**config.mk**
```make
export PLATFORM = asap7
export DESIGN_NAME = mem_port_arbiter
export DESIGN_NICKNAME = d
export VERILOG_FILES = /design/src/rtl/mem_port_arbiter_pkg.sv /design/src/rtl/arb_id_fifo.sv /design/src/rtl/mem_port_arbiter.sv
export SDC_FILE = /design/constraint.sdc
export NUM_CORES = 1
export LEC_CHECK = 0
export ABC_AREA = 1
export BUFFER_PORTS_ARGS = -buffer_cell BUFx4_ASAP7_75t_R
export CORE_MARGIN = 2.5
export CORE_UTILIZATION = 34
export CORNER = TC
export CTS_BUF_LIST = BUFx16f_ASAP7_75t_R
export DETAILED_ROUTE_END_ITERATION = 7
export PLACE_DENSITY = 0.95
export RECOVER_POWER = 25
export SLEW_MARGIN = 0
export SYNTH_ARGS = -nofsm -noshare
export SYNTH_HDL_FRONTEND = slang
export SYNTH_SLANG_ARGS = --single-unit
```
**constraint.sdc**
```tcl
# times in ps, capacitances in fF
create_clock -name clk -period 310 [get_ports clk]
set_clock_uncertainty 20 [all_clocks]
set_input_delay 31 -clock clk [delete_from_list [all_inputs] [get_ports clk]]
set_output_delay 31 -clock clk [all_outputs]
set_load 3 [all_outputs]
```
**src/rtl/mem_port_arbiter_pkg.sv**
```systemverilog
// Shared encodings for the I/D memory port arbiter:
// requester IDs and memory transfer-size codes.
package mem_port_arbiter_pkg;

  localparam int MEM_XFER_W = 2;

  localparam logic PORT_I = 1'b0;
  localparam logic PORT_D = 1'b1;

  localparam logic [MEM_XFER_W-1:0] XFER_BYTE = 2'b00;
  localparam logic [MEM_XFER_W-1:0] XFER_HALF = 2'b01;
  localparam logic [MEM_XFER_W-1:0] XFER_WORD = 2'b10;

endpackage

```
**src/rtl/arb_id_fifo.sv**
```systemverilog
// In-order ID FIFO: circular buffer, pointers carry one extra MSB
// so full and empty are distinguishable.
// Ports: clk, rst, push_i, pop_i, din_i, dout_o, full_o, empty_o.
module arb_id_fifo #(
  parameter int W     = 1,
  parameter int DEPTH = 2
) (
  input  logic         clk,
  input  logic         rst,
  input  logic         push_i,
  input  logic         pop_i,
  input  logic [W-1:0] din_i,
  output logic [W-1:0] dout_o,
  output logic         full_o,
  output logic         empty_o
);

  localparam int PW = $clog2(DEPTH) + 1;
  localparam int AW = (DEPTH > 1) ? $clog2(DEPTH) : 1;
  localparam logic [PW-1:0] PTR_MSB = PW'(1) << (PW - 1);

  logic [PW-1:0] wr_q, wr_d;
  logic [PW-1:0] rd_q, rd_d;
  logic [W-1:0]  mem_q [2**AW];
  logic [AW-1:0] wi, ri;

  // Index is the pointer modulo DEPTH; a single-entry FIFO uses slot 0.
  assign wi = (DEPTH > 1) ? AW'(wr_q) : '0;
  assign ri = (DEPTH > 1) ? AW'(rd_q) : '0;

  assign empty_o = (wr_q == rd_q);
  assign full_o  = ((wr_q ^ rd_q) == PTR_MSB);
  assign dout_o  = mem_q[ri];

  always_comb begin
    wr_d = wr_q;
    rd_d = rd_q;
    if (push_i && !full_o) wr_d = wr_q + PW'(1);
    if (pop_i && !empty_o) rd_d = rd_q + PW'(1);
  end

  always_ff @(posedge clk or posedge rst) begin
    if (rst) begin
      wr_q <= '0;
      rd_q <= '0;
    end else begin
      wr_q <= wr_d;
      rd_q <= rd_d;
    end
  end

  always_ff @(posedge clk) begin
    if (push_i && !full_o) mem_q[wi] <= din_i;
  end

endmodule

```
**src/rtl/mem_port_arbiter.sv**
```systemverilog
// Round-robin arbiter sharing one memory port between fetch (I) and
// load/store (D); responses steered back via an in-order ID FIFO.
// Ports: i_* fetch side, d_* data side, mem_* memory side, err_o sticky.
module mem_port_arbiter
  import mem_port_arbiter_pkg::*;
#(
  parameter int ADDR_W    = 32,
  parameter int DATA_W    = 32,
  parameter int XFER_W    = MEM_XFER_W,
  parameter int MAX_OUTST = 2
) (
  input  logic              clk,
  input  logic              rst,
  input  logic              i_req_i,
  input  logic [ADDR_W-1:0] i_addr_i,
  output logic              i_gnt_o,
  output logic              i_rvalid_o,
  output logic [DATA_W-1:0] i_rdata_o,
  input  logic              d_req_i,
  input  logic [ADDR_W-1:0] d_addr_i,
  input  logic              d_wr_i,
  input  logic [DATA_W-1:0] d_wdata_i,
  input  logic [XFER_W-1:0] d_xfer_i,
  output logic              d_gnt_o,
  output logic              d_rvalid_o,
  output logic [DATA_W-1:0] d_rdata_o,
  output logic              mem_req_o,
  output logic [ADDR_W-1:0] mem_addr_o,
  output logic              mem_wr_o,
  output logic [DATA_W-1:0] mem_wdata_o,
  output logic [XFER_W-1:0] mem_xfer_o,
  input  logic              mem_gnt_i,
  input  logic              mem_rvalid_i,
  input  logic [DATA_W-1:0] mem_rdata_i,
  output logic              err_o
);

  logic lock_q, lock_d;
  logic sel_q, sel_d;
  logic rr_last_q, rr_last_d;
  logic err_q, err_d;
  logic sel, sel_req, hs, pop;
  logic full, empty, head;

  arb_id_fifo #(
    .W     (1),
    .DEPTH (MAX_OUTST)
  ) u_fifo (
    .clk     (clk),
    .rst     (rst),
    .push_i  (hs),
    .pop_i   (pop),
    .din_i   (sel),
    .dout_o  (head),
    .full_o  (full),
    .empty_o (empty)
  );

  always_comb begin
    sel = PORT_I;
    if (lock_q)                sel = sel_q;
    else if (i_req_i && d_req_i) sel = ~rr_last_q;
    else if (d_req_i)          sel = PORT_D;
    sel_req = (sel == PORT_D) ? d_req_i : i_req_i;
  end

  // Everything on the outward side is forced quiet while rst is held,
  // independent of clock, since the request path is combinational.
  always_comb begin
    mem_req_o   = 1'b0;
    mem_addr_o  = '0;
    mem_wr_o    = 1'b0;
    mem_wdata_o = '0;
    mem_xfer_o  = '0;
    if (!rst) begin
      mem_req_o = sel_req & ~full;
      if (sel == PORT_D) begin
        mem_addr_o  = d_addr_i;
        mem_wr_o    = d_wr_i;
        mem_wdata_o = d_wdata_i;
        mem_xfer_o  = d_xfer_i;
      end else begin
        mem_addr_o = i_addr_i;
        mem_xfer_o = XFER_W'(XFER_WORD);
      end
    end
  end

  assign hs      = mem_req_o & mem_gnt_i;
  assign i_gnt_o = hs & (sel == PORT_I);
  assign d_gnt_o = hs & (sel == PORT_D);

  assign pop        = mem_rvalid_i & ~empty & ~rst;
  assign i_rvalid_o = pop & (head == PORT_I);
  assign d_rvalid_o = pop & (head == PORT_D);
  assign i_rdata_o  = mem_rdata_i;
  assign d_rdata_o  = mem_rdata_i;
  assign err_o      = err_q;

  always_comb begin
    lock_d    = lock_q;
    sel_d     = sel_q;
    rr_last_d = rr_last_q;
    err_d     = err_q | (mem_rvalid_i & empty);
    if (hs) begin
      lock_d    = 1'b0;
      rr_last_d = sel;
    end else if (mem_req_o) begin
      lock_d = 1'b1;
      sel_d  = sel;
    end
  end

  always_ff @(posedge clk or posedge rst) begin
    if (rst) begin
      lock_q    <= 1'b0;
      sel_q     <= PORT_I;
      rr_last_q <= PORT_D;
      err_q     <= 1'b0;
    end else begin
      lock_q    <= lock_d;
      sel_q     <= sel_d;
      rr_last_q <= rr_last_d;
      err_q     <= err_d;
    end
  end

endmodule

```
==> reports/qor.txt, run 1 <==
==========================================================================================
Clock tree from TritonCTS ...................................................         done
Unrepaired setup endpoints after global routing .............................          yes
Fin worst setup slack .......................................................    -12.93 ps
DRC violations left .........................................................            0
Effective utilization at floorplan ..........................................       35.22%
Avg WL per Cell .............................................................     2.607 um
Kind of critical path .......................................................   reg -> out
Clock edge transition at the registers on the reported setup and hold paths .         8 ps
Period Utilization, post-route ..............................................       104.2%
Die Span X ..................................................................     13.60 um
Min Clock Period, post-route ................................................     322.9 ps
Worst supply voltage drop on vdd ............................................      4335 uV
Number of setup violations in the final report ..............................           35
Total number of H-tree levels ...............................................            1
Startpoint Class ............................................................     register
Setup crit end kind .........................................................  output port
Number of standard cells in the layout, taps in and fillers out .............          448
CP Data Arrival Time ........................................................       272 ps
Cts bufs inserted ...........................................................            3
Number of core rows .........................................................           31
Violations in the final reports ............................................. negative setup slack
GRT Resource Usage Total ....................................................       7.213%
Total inserted antenna cells ................................................            0
M3 routed wirelength ........................................................       438 um
Floorplan Core Area .........................................................  71.41 sq um
Worst reg2reg setup slack ...................................................        11 ps
Largest net degree at the start of global routing ...........................           47
Worst Path Max Fanout .......................................................           12
Netlist area before placement ...............................................  25.15 sq um
Max-slew violation count ....................................................            0
Placed cell area ............................................................  40.40 sq um
Share of the yosys chip area belonging to registers .........................       14.38%
Transition time at the pin with the least slew margin .......................     81.48 ps
Utilization of the core after routing .......................................       62.39%
Final hold violation count ..................................................            0
Max-cap violation count .....................................................            0
Instance count of the mapped netlist ........................................          252
Layout overhead on the synthesized area .....................................       77.16%
Floorplan die area ..........................................................  185.0 sq um
Achievable Freq .............................................................     3097 MHz
Hold Path Stages ............................................................            2
CP Data Required Time .......................................................       259 ps
Fraction of layout cells with a size suffix above 1 .........................       74.61%
Final ANT Viol Nets .........................................................            0
R2R cell count ..............................................................            8
Cell at the root of the clock tree ..........................................      BUFx16f
IO Count ....................................................................          274
Global-route wire length before repair ......................................      1619 um
Buffers from clock root to sink, at most ....................................            2
Latest clock arrival within the worst-skew pair .............................        35 ps
Synthesized area per cell ................................................... 0.09981 sq um
WL final ....................................................................      1168 um
Total via count in the routed design ........................................         2739
Power density of the placed cells ........................................... 16070 mW/mm^2
Number of placed instances with taps included ...............................          426
Die outline height ..........................................................     13.60 um
Yosys warning count .........................................................            1
Overflow left after global routing ..........................................            0
Clock Sink Count ............................................................           10
Post-synth cell types .......................................................           19
Result of the run ........................................................... complete, but fails checks
M4 routed WL ................................................................       211 um
Sum of routed wire segments on M2 ...........................................       307 um
LEAKAGE .....................................................................   0.04934 uW
Normalized max-slew margin ..................................................       74.54%
Starting DRT DRC Count ......................................................           61
Flip-flop and latch count after synthesis ...................................           10
Global placement routability congestion .....................................       0.5321
Pwr Total ...................................................................     716.1 uW
Number of port buffers ......................................................          177
Final layout net count ......................................................          524
Final cell area excluding filler cells ......................................  44.56 sq um
First-pass DRT Iterations ...................................................            2
Number of vias per cell .....................................................        6.114
Post-detailed-placement half-perimeter wirelength ...........................      1003 um
Via count of the first global-routing pass ..................................         2729
Classification of the worst-slack hold path .................................    in -> reg
==========================================================================================
per-stage QoR:
| step | hold WS [ps] | setup TNS [ps] | setup slack (ps) |
|---|---|---|---|
| 2_1_floorplan | 18.21 | 0 | 31.02 |
| 3_3_place_gp | 42.09 | 0 | 17.51 |
| 3_5_place_dp | 42.09 | 0 | 14.05 |
| 4_1_cts | 6.091 | -249.7 | -11.22 |
| 5_1_grt | 6.292 | -570.0 | -19.75 |
| 6_report | 6.362 | -304.8 | -12.93 |
layout by cell type, fill, tap and decap left out, types with 2 or more instances in the layout:
cell,netlist,routed
BUFx4,0,143
OA21x2,66,66
AND3x1,34,34
BUFx6f,0,28
BUFx3,0,18
INVx1,15,14
BUFx4f,0,14
NAND2x1,9,9
NOR2x1,9,9
DFFASRHQNx1,8,8
TIEHIx1,1,8
OAI21x1,6,6
XOR2x2,5,5
NOR2x2,4,4
AOI21x1,3,3
BUFx16f,0,3
XNOR2x2,2,2
INVx2,0,2
AO21x1,2,2
NAND3x1,2,2
DFFHQNx1,2,2
layout make-up:
class                   count  area, sq um
clock buffers               3       0.9623
clock inverters             1      0.05832
fillers                   331        26.86
inverters                  15       0.6707
multi-input cells         145        14.94
flip-flops and latches     10        3.616
well taps                  62        1.808
tie cells                   8       0.3499
repair buffers            204        22.15
flip-flops by register name, indices dropped and copies added (netlist names):
signal,cells
err_o,1
lock_q,1
rr_last_q,1
sel_q,1
u_fifo.mem_q,2
u_fifo.rd_q,2
u_fifo.wr_q,2
critical path, stage by stage (launching register included):
cell	delay [ps]
DFFASRHQNx1	73
NAND2x1	26
OAI21x1	17
BUFx6f	24
BUFx6f	22
OA21x2	25
OA21x2	17
BUFx4	28
report_power, final:
group / internal [uW] / leakage (uW) / switching, uW
registers: 64.8 / 0.00190 / 15.4
logic: 298 / 0.0459 / 249
clock network: 67.5 / 0.00159 / 21.1
layer usage:
layer	global-route usage, %	vias up	share of wire [%]
M7	0	-	0
M4	6.620	165	18
M2	10.38	1260	26
M6	0.7363	0	0.94
M5	6.859	30	17
M1	-	1033	-
M3	12.13	251	38
Yosys cell counts:
| library cell | count | area, sq um |
|---|---|---|
| DFFASRHQNx1 | 8 | 3.033 |
| TIEHIx1 | 1 | 0.04374 |
| NOR2x2 | 4 | 0.5832 |
| XOR2x2 | 5 | 0.8019 |
| DFFHQNx1 | 2 | 0.5832 |
| NOR3x1 | 1 | 0.1604 |
| NAND3x1 | 2 | 0.3208 |
| OA21x2 | 66 | 6.736 |
| XNOR2x2 | 2 | 0.3208 |
| AOI21x1 | 3 | 0.3499 |
| INVx1 | 15 | 0.6561 |
| NOR2x1 | 9 | 0.7873 |
| NAND2x1 | 9 | 0.7873 |
| AND3x1 | 34 | 2.974 |
| OAI21x1 | 6 | 0.6998 |
| NAND2x2 | 1 | 0.1458 |
| OR3x1 | 1 | 0.08748 |
| AO21x1 | 2 | 0.1750 |
| BUFx2 | 81 | 5.905 |
kinds of logic (layout without fill, tap and decap cells):
logic type / count (synthesis) / in the layout / share of synthesized area (%)
AOI/OAI and AO/OA: 77 / 77 / 31.65
xor gates and xnor gates: 7 / 7 / 4.464
buffers and inverters: 96 / 223 / 26.09
DFF: 10 / 10 / 14.38
other: 1 / 8 / 0.1739
and+or+nand+nor: 61 / 61 / 23.25
worst paths after layout:
check,start,to
setup / recovery,lock_q$_DFFE_PP0P_,mem_addr_o[8]
hold / removal,mem_rvalid_i,err_o$_DFF_PP0_
setup reg to reg,lock_q$_DFFE_PP0P_,u_fifo.wr_q[0]$_DFFE_PP0P_
hold reg to reg,rr_last_q$_DFFE_PP1P_,rr_last_q$_DFFE_PP1P_
max in group asynchronous,rst,rr_last_q$_DFFE_PP1P_
min in group asynchronous,rst,err_o$_DFF_PP0_
repair_timing:
action | in CTS | in global routing
pin swaps | 6 | 20
endpoints found under the setup margin | 69 | 61
setup buffers | 9 | 6
gates cloned | 3 | 0
gates resized for setup | 34 | 36
hold buffers | 0 | 0
(Power assumes the default switching activity.)
==> run 2, diff against run 1 <==
--- a/config.mk
+++ b/config.mk
@@ -12,8 +12,8 @@
 export CORNER = TC
 export CTS_BUF_LIST = BUFx16f_ASAP7_75t_R
 export DETAILED_ROUTE_END_ITERATION = 7
+export GPL_TIMING_DRIVEN = 0
 export PLACE_DENSITY = 0.95
-export RECOVER_POWER = 25
 export SLEW_MARGIN = 0
 export SYNTH_ARGS = -nofsm -noshare
 export SYNTH_HDL_FRONTEND = slang
==> run 2 against run 1 <==
The run still ends with negative setup slack unresolved. Routed wire length is 41% higher. Via count increased by 27%. Critical path type unchanged. Flip-flop and latch count unchanged. First-iteration DRC count is 39% lower. Critical path depth up 1. Critical endpoint is now i_gnt_o.
==> reports/qor.txt, run 2 (same netlist as run 1, synthesis figures left out) <==
==========================================================================================
Result of the run ........................................................... complete, but fails checks
Violations in the final reports ............................................. negative setup slack
Floorplan die area ..........................................................  185.0 sq um
Clock edge transition at the registers on the reported setup and hold paths .         8 ps
CTS Hold Buffers Added ......................................................            0
Avg WL per Cell .............................................................     2.806 um
M4 routed WL ................................................................       332 um
Period Utilization, post-route ..............................................       104.2%
Largest net degree at the start of global routing ...........................           18
Achievable Freq .............................................................     3097 MHz
Die Span X ..................................................................     13.60 um
GRT Resource Usage Total ....................................................       9.895%
Hold path startpoint ........................................................ mem_rvalid_i
Cell Chain, Critical Path ................................................... NAND2x1 -> OAI21x1 -> BUFx6f -> NOR2x2 -> NOR2x2 -> NAND2x2 -> NOR2x2 -> BUFx6f
Starting DRT DRC Count ......................................................           37
Leading cell type in the layout, fill and taps excluded .....................        BUFx4
DRC violations left .........................................................            0
Slowest stage cell on the critical path .....................................  DFFASRHQNx1
Number of vias per cell .....................................................        5.939
Setup crit end kind .........................................................  output port
Fraction of layout cells with a size suffix above 1 .........................       81.37%
Startpoint Class ............................................................     register
Floorplan Core Area .........................................................  71.41 sq um
Layout overhead on the synthesized area .....................................       129.8%
Clock Sink Count ............................................................           10
Via count of the first global-routing pass ..................................         3518
Final ANT Viol Nets .........................................................            0
Final hold violation count ..................................................            0
Number of core rows .........................................................           31
Total number of H-tree levels ...............................................            1
Number of port buffers ......................................................          241
Max-slew violation count ....................................................            0
Post-detailed-placement half-perimeter wirelength ...........................      1446 um
Buffers from clock root to sink, at most ....................................            2
Cts bufs inserted ...........................................................            3
RR Startpoint ............................................................... lock_q$_DFFE_PP0P_
Number of standard cells in the layout, taps in and fillers out .............          588
CP Data Required Time .......................................................       259 ps
Registers with the most flip-flops .......................................... u_fifo.mem_q (2), u_fifo.rd_q (2), u_fifo.wr_q (2)
Largest delay share family, worst path ...................................... simple AND/OR/NAND/NOR gates
LEAKAGE .....................................................................   0.06453 uW
Worst Path Max Fanout .......................................................            4
Total via count in the routed design ........................................         3492
Latest clock arrival within the worst-skew pair .............................        36 ps
Total inserted antenna cells ................................................            0
Unrepaired setup endpoints after global routing .............................          yes
M3 routed wirelength ........................................................       655 um
Setup crit start ............................................................ lock_q$_DFFE_PP0P_
Slowest cell delay on critical path .........................................        74 ps
IO Count ....................................................................          274
WL final ....................................................................      1650 um
Max-cap violation count .....................................................            0
Most frequent cells in the layout ........................................... BUFx4, BUFx2, OA21x2, BUFx6f, AND3x1
Worst supply voltage drop on vdd ............................................      4501 uV
Sum of routed wire segments on M2 ...........................................       412 um
First-pass DRT Iterations ...................................................            4
Number of placed instances with taps included ...............................          562
Number of setup violations in the final report ..............................           53
Final-layout fill cell count ................................................          338
Final layout net count ......................................................          664
Transition time at the pin with the least slew margin .......................     67.99 ps
Classification of the worst-slack hold path .................................    in -> reg
Power density of the placed cells ........................................... 14450 mW/mm^2
Hold Worst Slack ............................................................     5.717 ps
Global placement routability congestion .....................................       0.5475
Normalized max-slew margin ..................................................       78.75%
Overflow left after global routing ..........................................            0
Effective utilization at floorplan ..........................................       35.22%
Kind of critical path .......................................................   reg -> out
Pwr Total ...................................................................     835.1 uW
Min Clock Period, post-route ................................................     322.9 ps
Top cell by count, worst path ...............................................       NOR2x2
Setup TNS ...................................................................    -253.5 ps
Fin worst setup slack .......................................................    -12.92 ps
CP Data Arrival Time ........................................................       272 ps
Global-route wire length before repair ......................................      2193 um
Cell at the root of the clock tree ..........................................      BUFx16f
Die outline height ..........................................................     13.60 um
Buffers & Inverters on Critical Path ........................................            2
Clock tree from TritonCTS ...................................................         done
==========================================================================================
[run 2: final timing paths]
path | end | slack (ps) | cells after the start
setup / recovery | i_gnt_o | -13 | 8
hold / removal | err_o$_DFF_PP0_ | 6 | 2
setup reg to reg | u_fifo.wr_q[0]$_DFFE_PP0P_ | 4 | 8
hold reg to reg | sel_q$_DFFE_PP0P_ | 43 | 1
max in group asynchronous | rr_last_q$_DFFE_PP1P_ | 193 | 3
min in group asynchronous | u_fifo.wr_q[0]$_DFFE_PP0P_ | 33 | 3
[run 2: repair_timing]
item | CTS | global route
resized for setup | 72 | 40
endpoints found under the setup margin | 70 | 71
setup buffers | 13 | 7
endpoints found under the hold margin | 0 | 0
gates cloned | 2 | 0
pin swaps | 7 | 6
[run 2: stage by stage]
stage	util (%)	worst slack (ps)	instance area, sq um
2_1_floorplan	-	31.02	25.46
3_3_place_gp	72.62	-3.236	51.86
3_5_place_dp	72.62	-5.539	51.86
4_1_cts	78.71	-12.52	56.21
5_1_grt	80.93	-20.01	57.80
6_report	80.93	-12.92	57.80
[run 2: final cells by class]
| type | instances | area, sq um | area share [%] |
|---|---|---|---|
| timing repair buffer | 263 | 28.52 | 49.34 |
| multi-input combinational | 145 | 14.94 | 25.86 |
| buffer | 81 | 6.867 | 11.88 |
| sequential | 10 | 3.616 | 6.256 |
| tap | 62 | 1.808 | 3.128 |
| clock buffer | 3 | 0.9623 | 1.665 |
| inverter | 15 | 0.6707 | 1.160 |
| tie | 8 | 0.3499 | 0.6054 |
| clock inverter | 1 | 0.05832 | 0.1009 |
[run 2: report_power, final]
part           switching, uW  leakage, uW  internal, uW
sequential              17.3      0.00190          64.8
combinational            289       0.0610           374
clock                   21.9      0.00159          67.6
[run 2: per-layer routing]
layer	GRT usage, %	share of wire, %	up-vias
M7	0	0	-
M4	10.02	20	173
M3	18.13	40	366
M1	-	-	1313
M2	13.55	25	1638
M6	0	0	0
M5	7.925	15	2
==> run 3, diff against run 2 <==
--- a/config.mk
+++ b/config.mk
@@ -10,7 +10,6 @@
 export CORE_MARGIN = 2.5
 export CORE_UTILIZATION = 34
 export CORNER = TC
-export CTS_BUF_LIST = BUFx16f_ASAP7_75t_R
 export DETAILED_ROUTE_END_ITERATION = 7
 export GPL_TIMING_DRIVEN = 0
 export PLACE_DENSITY = 0.95
==> run 3 against run 2 <==
The run still ends with negative setup slack unresolved. Utilization down 2.7 points. Combinational power down 4.8%. Setup slack got worse by 17 ps. Register-to-register slack about the same. Fmax down 4.9%. Non-clock buffer count is 3 higher. Largest power group unchanged. Hold slack better by 3.7 ps. First-iteration DRC count rose by 130%. Power decreased by 11%. Sequential share of layout area grew 0.22 points. Critical endpoint is now mem_addr_o[17]. Cell area is 3.4% lower.
==> reports/qor.txt, run 3 (same netlist as run 1, synthesis figures left out) <==
==========================================================================================
GRT Resource Usage Total ....................................................       9.875%
M4 routed WL ................................................................       315 um
Clock Sink Count ............................................................           10
Max-slew violation count ....................................................            0
Startpoint Class ............................................................     register
Final-layout fill cell count ................................................          368
Avg WL per Cell .............................................................     2.728 um
Most frequent cells in the layout ........................................... BUFx4, BUFx2, OA21x2, AND3x1, BUFx3
Final layout net count ......................................................          667
Combined area of the multi-input logic cells ................................  15.06 sq um
Effective utilization at floorplan ..........................................       35.22%
Transition time at the pin with the least slew margin .......................     67.53 ps
Max-cap violation count .....................................................            0
Cts bufs inserted ...........................................................            3
Period Utilization, post-route ..............................................       109.6%
Number of core rows .........................................................           31
Post-detailed-placement half-perimeter wirelength ...........................      1446 um
Post-placement worst setup slack ............................................    -5.539 ps
Kind of critical path .......................................................   reg -> out
Total number of H-tree levels ...............................................            1
Number of setup violations in the final report ..............................           70
WL final ....................................................................      1612 um
Die Span X ..................................................................     13.60 um
Floorplan Core Area .........................................................  71.41 sq um
IO Count ....................................................................          274
Layout overhead on the synthesized area .....................................       122.1%
Final cell area excluding filler cells ......................................  55.86 sq um
Largest delay share family, worst path ...................................... buffers and inverters
Violations in the final reports ............................................. negative setup slack
M3 routed wirelength ........................................................       638 um
Unrepaired setup endpoints after global routing .............................          yes
CP Data Required Time .......................................................       259 ps
Slowest stage cell on the critical path .....................................  DFFASRHQNx1
First-pass DRT Iterations ...................................................            3
Floorplan die area ..........................................................  185.0 sq um
Leading cell type in the layout, fill and taps excluded .....................        BUFx4
Fraction of layout cells with a size suffix above 1 .........................       81.66%
Die outline height ..........................................................     13.60 um
Result of the run ........................................................... complete, but fails checks
Registers with the most flip-flops .......................................... u_fifo.mem_q (2), u_fifo.rd_q (2), u_fifo.wr_q (2)
Normalized max-slew margin ..................................................       78.90%
Register Area ...............................................................  3.616 sq um
Cell Chain, Critical Path ................................................... NOR2x2 -> INVx2 -> OAI21x1 -> BUFx6f -> BUFx6f -> OA21x2 -> OA21x2 -> BUFx4
Min Clock Period, post-route ................................................     339.7 ps
Overflow left after global routing ..........................................            0
Latest clock arrival within the worst-skew pair .............................        41 ps
LEAKAGE .....................................................................   0.06028 uW
Classification of the worst-slack hold path .................................    in -> reg
CP Data Arrival Time ........................................................       289 ps
Sum of routed wire segments on M2 ...........................................       413 um
Slowest cell delay on critical path .........................................        76 ps
Buffers from clock root to sink, at most ....................................            2
Via count of the first global-routing pass ..................................         3548
Cell at the root of the clock tree ..........................................        BUFx2
Clock tree from TritonCTS ...................................................         done
Placed cell area ............................................................  51.86 sq um
Largest net degree at the start of global routing ...........................           18
Starting DRT DRC Count ......................................................           84
Worst Path Max Fanout .......................................................           10
Global placement routability congestion .....................................       0.5475
Worst supply voltage drop on vdd ............................................      3565 uV
Number of vias per cell .....................................................        5.846
DRC violations left .........................................................            0
Total via count in the routed design ........................................         3455
Buffers & Inverters on Critical Path ........................................            4
Fin worst setup slack .......................................................    -29.67 ps
Achievable Freq .............................................................     2944 MHz
Number of port buffers ......................................................          241
Final hold violation count ..................................................            0
Total inserted antenna cells ................................................            0
Power density of the placed cells ........................................... 13310 mW/mm^2
Global-route wire length before repair ......................................      2185 um
Setup crit end kind .........................................................  output port
Clock edge transition at the registers on the reported setup and hold paths .        21 ps
Final ANT Viol Nets .........................................................            0
==========================================================================================
## run 3: path summary, 6_finish.rpt
path | start | slack (ps) | end | cells past startpoint
max in group asynchronous | rst | 202 | rr_last_q$_DFFE_PP1P_ | 3
min | mem_gnt_i | 9 | sel_q$_DFFE_PP0P_ | 3
min reg2reg | sel_q$_DFFE_PP0P_ | 43 | sel_q$_DFFE_PP0P_ | 1
max | lock_q$_DFFE_PP0P_ | -30 | mem_addr_o[17] | 8
min in group asynchronous | rst | 20 | lock_q$_DFFE_PP0P_ | 3
max reg2reg | lock_q$_DFFE_PP0P_ | 4 | u_fifo.wr_q[0]$_DFFE_PP0P_ | 9
## run 3: timing repair
action / in CTS / in global routing
setup buffers: 16 / 8
hold buffers: 1 / 0
resized for setup: 36 / 9
endpoints found under the setup margin: 71 / 72
pin swaps: 10 / 9
endpoints found under the hold margin: 1 / 0
## run 3: per-stage QoR
| step | power, uW | TNS (ps) | cells | hold slack (ps) | utilization, % |
|---|---|---|---|---|---|
| final | 743.4 | -1711 | 591 | 9.425 | 78.22 |
| after global routing | 770.2 | -2353 | 591 | 9.637 | 78.22 |
| after CTS | 713.7 | -1261 | 583 | 6.612 | 76.83 |
| after detailed placement | 605.5 | -10.52 | 562 | 43.56 | 72.62 |
| after global placement | 596.6 | -6.255 | 562 | 43.02 | 72.62 |
| after floorplan | 416.5 | 0 | 259 | 18.21 | - |
## run 3: layer usage
metal,GRT usage [%],vias up,part of all wire [%]
M7,0,-,0
M6,0,0,0
M5,7.858,0,15
M4,9.451,166,20
M3,18.46,362,40
M2,13.62,1608,26
M1,-,1319,-
## run 3: power by group
| part | total (uW) | internal [uW] | switching (uW) |
|---|---|---|---|
| Sequential | 80.8 | 64.1 | 16.7 |
| Combinational | 632 | 351 | 282 |
| Clock | 30.2 | 15.8 | 14.4 |
| Total | 743 | 431 | 313 |
## run 3: worst register-to-register path, stage delays in order (launching register included)
cell         delay, ps
DFFASRHQNx1         76
NOR2x2              22
INVx2               12
OAI21x1             15
BUFx3               24
NOR2x2              13
BUFx3               19
BUFx3               16
NOR3x1              28
XOR2x2              44
## run 3: area by class of cell
type                    count  share of cell area, %
flip-flops and latches     10                  6.474
inverters                  15                  1.201
plain buffers              81                  11.82
repair buffers            266                  49.07
tie cells                   8                 0.6265
well taps                  62                  3.237
multi-input cells         145                  26.96
clock buffers               4                 0.6004
